<file path="src/rtl/ssm_pkg.sv">
// Shared types and default geometry for the SSM output-gate write-back path.
package ssm_pkg;
   localparam int DEF_TILE_SIZE = 4;
   localparam int DEF_W         = 16;
   localparam int DEF_ADDR_W    = 6;

   typedef logic signed [DEF_W-1:0] vec_t [DEF_TILE_SIZE];
   typedef enum logic [1:0] {IDLE, FILL, DONE} wb_state_e;
endpackage

</file>
<file path="src/rtl/sdp_ram_vec.sv">
// Simple dual-port vector RAM: one write port, one registered read-first read port.
module sdp_ram_vec #(
   parameter int TILE_SIZE = 4,
   parameter int W         = 16,
   parameter int ADDR_W    = 6
) (
   input  logic                          clk,
   input  logic                          rst,
   input  logic                          we,
   input  logic [ADDR_W-1:0]             wr_addr,
   input  logic [TILE_SIZE-1:0][W-1:0]   wr_data,
   input  logic                          rd_en,
   input  logic [ADDR_W-1:0]             rd_addr,
   output logic                          rd_valid,
   output logic [TILE_SIZE-1:0][W-1:0]   rd_data
);
   localparam int DEPTH = 2**ADDR_W;

   logic [TILE_SIZE-1:0][W-1:0] mem [DEPTH];

   always_ff @(posedge clk) begin
      if (we) mem[wr_addr] <= wr_data;
   end

   // Non-blocking read of mem in the same edge as a write yields the old word.
   always_ff @(posedge clk or posedge rst) begin
      if (rst) begin
         rd_valid <= 1'b0;
         rd_data  <= '0;
      end else begin
         rd_valid <= rd_en;
         if (rd_en) rd_data <= mem[rd_addr];
      end
   end
endmodule

</file>
<file path="src/rtl/y_wb_buf_vec4.sv">
// Frame collector for gated y vectors: fills an on-chip buffer, pulses done,
// and serves a 1-cycle-latency read port to the write-back reader.
module y_wb_buf_vec4
   import ssm_pkg::*;
#(
   parameter int TILE_SIZE = DEF_TILE_SIZE,
   parameter int W         = DEF_W,
   parameter int ADDR_W    = DEF_ADDR_W
) (
   input  logic                          clk,
   input  logic                          rst,
   input  logic                          start,
   input  logic [ADDR_W:0]               frame_len,
   input  logic                          abort,
   input  logic                          y_valid,
   output logic                          y_ready,
   input  logic [TILE_SIZE-1:0][W-1:0]   y_vec,
   input  logic                          rd_en,
   input  logic [ADDR_W-1:0]             rd_addr,
   output logic                          rd_valid,
   output logic [TILE_SIZE-1:0][W-1:0]   rd_data,
   output logic                          busy,
   output logic                          done,
   output logic [ADDR_W:0]               wr_count
);
   localparam logic [ADDR_W:0] DEPTH_L = (ADDR_W+1)'(2**ADDR_W);

   wb_state_e         state;
   logic [ADDR_W:0]   len_q;
   logic [ADDR_W-1:0] wr_addr;
   logic              hs;
   logic              last_beat;

   assign hs        = y_valid & y_ready;
   assign last_beat = (wr_count + (ADDR_W+1)'(1)) == len_q;

   always_ff @(posedge clk or posedge rst) begin
      if (rst) begin
         state    <= IDLE;
         y_ready  <= 1'b0;
         busy     <= 1'b0;
         done     <= 1'b0;
         wr_count <= '0;
         wr_addr  <= '0;
         len_q    <= '0;
      end else begin
         case (state)
            IDLE: begin
               done <= 1'b0;
               if (start) begin
                  len_q    <= (frame_len > DEPTH_L) ? DEPTH_L : frame_len;
                  wr_addr  <= '0;
                  wr_count <= '0;
                  if (frame_len == '0) begin
                     state <= DONE;
                     done  <= 1'b1;
                  end else begin
                     state   <= FILL;
                     y_ready <= 1'b1;
                     busy    <= 1'b1;
                  end
               end
            end
            FILL: begin
               if (hs) begin
                  wr_addr  <= wr_addr + 1'b1;
                  wr_count <= wr_count + 1'b1;
               end
               // Abort beats a coincident final handshake: the beat lands but no done.
               if (abort) begin
                  state   <= IDLE;
                  y_ready <= 1'b0;
                  busy    <= 1'b0;
               end else if (hs && last_beat) begin
                  state   <= DONE;
                  y_ready <= 1'b0;
                  busy    <= 1'b0;
                  done    <= 1'b1;
               end
            end
            DONE: begin
               done  <= 1'b0;
               state <= IDLE;
            end
            default: state <= IDLE;
         endcase
      end
   end

   sdp_ram_vec #(.TILE_SIZE(TILE_SIZE), .W(W), .ADDR_W(ADDR_W)) u_ram (
      .clk      (clk),
      .rst      (rst),
      .we       (hs),
      .wr_addr  (wr_addr),
      .wr_data  (y_vec),
      .rd_en    (rd_en),
      .rd_addr  (rd_addr),
      .rd_valid (rd_valid),
      .rd_data  (rd_data)
   );
endmodule
</file>
<file path="config.mk">
export PLATFORM = asap7
export DESIGN_NAME = y_wb_buf_vec4
export DESIGN_NICKNAME = d
export VERILOG_FILES = /design/src/rtl/ssm_pkg.sv /design/src/rtl/sdp_ram_vec.sv /design/src/rtl/y_wb_buf_vec4.sv
export SDC_FILE = /design/constraint.sdc
export NUM_CORES = 2
export LEC_CHECK = 0
export BUFFER_PORTS_ARGS = -buffer_cell BUFx2_ASAP7_75t_R
export CAP_MARGIN = 20
export CORE_MARGIN = 1
export CORE_UTILIZATION = 50
export CORNER = BC
export DETAILED_ROUTE_END_ITERATION = 8
export PLACE_DENSITY = 0.68
export SYNTH_ARGS = -nofsm -noshare
export SYNTH_HDL_FRONTEND = slang
export SYNTH_HIERARCHICAL = 1
export SYNTH_MINIMUM_KEEP_SIZE = 0
export SYNTH_SLANG_ARGS = --single-unit
</file>
<file path="constraint.sdc">
# times in ps, capacitances in fF
create_clock -name clk -period 520 [get_ports clk]
set_input_delay 26 -clock clk [delete_from_list [all_inputs] [get_ports clk]]
set_output_delay 26 -clock clk [all_outputs]
set_load 2 [all_outputs]
</file>
==> qor.csv <==
metric,value,unit
drc_errors,0,
fin_crit,421,ps
worst_pin_slew,293,ps
p_seq_frac,0.482,
vias,199000,
vdd_drop_max,0.00585,V
clock-sinks,4185,
maxCapViolations,0,
setup_tns,0,ps
grt-ovfl-total,0,
async_flop_share,0.0213,
worst_setup_path_start_kind,register,
setup_ws,98.8,ps
swShare,0.236,
finalCritPeriodShare,0.810,
clockRootBuffer,BUFx16f,
power.leakage,1.90,uW
crit_chain,INVx1 -> AND2x2 -> AND2x2 -> AND3x2 -> AND2x4 -> BUFx3 -> NOR2x1 -> AO21x1,
track_usage,0.151,
synth_area,0.00278,mm2
num_rows,275,
clock_latency,118,ps
fp.dieW,76.6,um
cts_tree,built,
skew,14.4,ps
num_antenna_cells,0,
powerDensity,9800,mW/mm2
cp_common_cell,AND2x2,
initial_core_util,0.503,
antenna_left,0,
comb_power_share,0.121,
drt_pre_antenna_iters,6,
finalSetupViolCount,0,
synth_flop_cell,DFFHQNx1,
cp.arrival,518,ps
timing.critical_path.buf_inv,2,
avgRoutedWirePerCell,3.42,um
slowest_stage,BUFx3,
viasPerCell,8.76,
yosysSeqAreaShare,0.441,
postCtsSetupBuffers,0,
place.gp.congestion,0.588,
drt-initial-drc-count,5326,
p_clk_frac,0.397,
endpoint_kind,register,
nNetsFinal,21800,
fmax,2.37,GHz
ys_ff_latch,4185,
hp-class,in -> reg,
grt_max_degree,98,
dpl_worst_slack,97.2,ps
grt_pass1_wl,108000,um
drive_above_1_share,0.206,
crit_path_max_incr_delay,61,ps
crit_required,616,ps
die_height,76.6,um
power.switching,6690,uW
die_area,0.00587,mm2
drt_wl_total,77700,um
slew_headroom,0.0851,
fp.coreArea,0.00553,mm2
ys_types,37,
cts_buffer_depth,4,
grt_pass1_vias,165000,
area_growth,4.09,%
status,completed,
portBuffers,157,
drv_slew,0,
p_int,21700,uW
rsz0062_at_grt,no,
htree_levels,4,
io_pins,158,
crit_fanout,42,
clk_pin_slew,16,ps
path_class,reg -> reg,
cts_buffers,214,
dpl.hpwl,45900,um
syn_inst,22300,
critPathTopFamily,simple AND/OR/NAND/NOR gates,
yosys_warnings,33,
hold_viol,0,
synth_area_per_cell,0.125,um2
area by class of cell:
cell class | instances | area, um2
Fill cell | 27400 | 2640
Clock buffer | 344 | 117
Timing Repair Buffer | 1394 | 124
Clock inverter | 48 | 5.21
Multi-Input combinational cell | 14300 | 1330
Tap cell | 827 | 24.1
Inverter | 1507 | 66.3
Sequential cell | 4185 | 1230
Tie cell | 89 | 3.89
cells by family after synthesis:
logic type | synth area share
AO/OA/AOI/OAI | 0.250
AND/OR/NAND/NOR | 0.224
flip-flops | 0.441
buffers and inverters | 0.0829
XOR/XNOR | 0.000634
other | 0.0000314
final timing paths:
kind	startpoint	endpoint	slack [ps]	cells past startpoint
worst max-delay path	busy	u_ram/mem[42][7]	99	8
worst min-delay path	y_vec[19]	u_ram/mem[15][19]	19	5
worst max register to register	busy	u_ram/mem[42][7]	99	8
worst min register to register	u_ram/mem[2][37]	u_ram/mem[2][37]	45	2
max in group asynchronous	rst	u_ram/rd_data[9]	357	11
min in group asynchronous	rst	wr_addr[1]	42	12
what timing repair did:
| action | in CTS | in global routing |
|---|---|---|
| gates resized for setup | 0 | 0 |
| hold buffers | 495 | 0 |
| hold endpoints to repair | 4183 | 0 |
Yosys cell counts, types with 7 or more instances:
master	n	share of area
AND2x2	496	0.016
AND3x1	188	0.0059
AND4x1	13	0.00048
AO21x1	5053	0.16
AO33x2	67	0.0035
AOI211x1	24	0.0015
AOI21x1	146	0.0061
BUFx2	2146	0.056
BUFx3	57	0.0018
BUFx6f	15	0.00079
DFFASRHQNx1	89	0.012
DFFHQNx1	4096	0.43
INVx1	1504	0.024
NAND2x1	1511	0.048
NOR2x1	4057	0.13
OA211x2	1650	0.069
OA21x2	235	0.0086
OA33x2	41	0.0021
OR2x2	197	0.0062
OR3x1	420	0.013
OR4x1	169	0.0062
OR5x1	42	0.0018
XNOR2x2	7	0.00040
metrics by stage:
| step | hold slack, ps | std cells | total power [uW] | util | cell area, um2 |
|---|---|---|---|---|---|
| detailed placement | 44.5 | 21800 | 17400 | 0.495 | 2740 |
| global route | 14.2 | 22700 | 28800 | 0.523 | 2900 |
| global placement | 44.6 | 21800 | 17400 | 0.495 | 2740 |
| finish | 18.7 | 22700 | 28400 | 0.523 | 2900 |
| floorplan | 16.0 | 22300 | 16900 | - | 2790 |
| CTS | 0.0423 | 22700 | 28300 | 0.523 | 2900 |
cells in the final DEF, fill, tap and decap left out, types with 4 or more instances in the layout:
| cell type | instances |
|---|---|
| AND2x2 | 457 |
| AND2x4 | 39 |
| AND3x1 | 187 |
| AND4x2 | 10 |
| AO21x1 | 5053 |
| AO33x2 | 67 |
| AOI211x1 | 24 |
| AOI21x1 | 146 |
| BUFx12 | 46 |
| BUFx16f | 19 |
| BUFx2 | 673 |
| BUFx24 | 217 |
| BUFx3 | 554 |
| BUFx4f | 39 |
| BUFx6f | 186 |
| BUFx8 | 4 |
| DFFASRHQNx1 | 89 |
| DFFHQNx1 | 4096 |
| INVx1 | 1500 |
| INVx3 | 35 |
| INVx5 | 4 |
| INVx8 | 4 |
| NAND2x1 | 1510 |
| NOR2x1 | 4042 |
| NOR2x2 | 15 |
| OA211x2 | 1650 |
| OA21x2 | 235 |
| OA33x2 | 41 |
| OAI21x1 | 5 |
| OR2x2 | 197 |
| OR3x1 | 420 |
| OR4x1 | 169 |
| OR5x1 | 42 |
| TIEHIx1 | 89 |
| XNOR2x2 | 7 |
| XOR2x2 | 4 |
routing by layer:
layer  wire [um]  vias up  GRT usage
M1             -    72400          -
M2         28900   111000      0.374
M3         36300    14400      0.302
M4         11000      901     0.0435
M5          1500       30     0.0190
M6            26        4  0.0000104
M7            17        -   0.000298
state kept, by name (all words and copies together) (netlist names):
signal          count
u_ram/mem        4096
u_ram/rd_data      64
len_q               7
wr_count            7
wr_addr             6
state               2
busy                1
done                1
u_ram/rd_valid      1
tightest hold or removal path, stage by stage:
cell and delay (ps):
BUFx2 12, BUFx2 14, BUFx2 14, BUFx2 42
AO21x1 34
power by group through the flow:
stage	Clock, uW	Combinational (uW)	Sequential, uW
after floorplan	0	2880	14100
after global placement	0	3250	14100
after detailed placement	0	3260	14100
after CTS	11200	3380	13700
after global routing	11600	3540	13700
final	11300	3430	13700
Note: power is estimated with default switching activity, not from simulation.
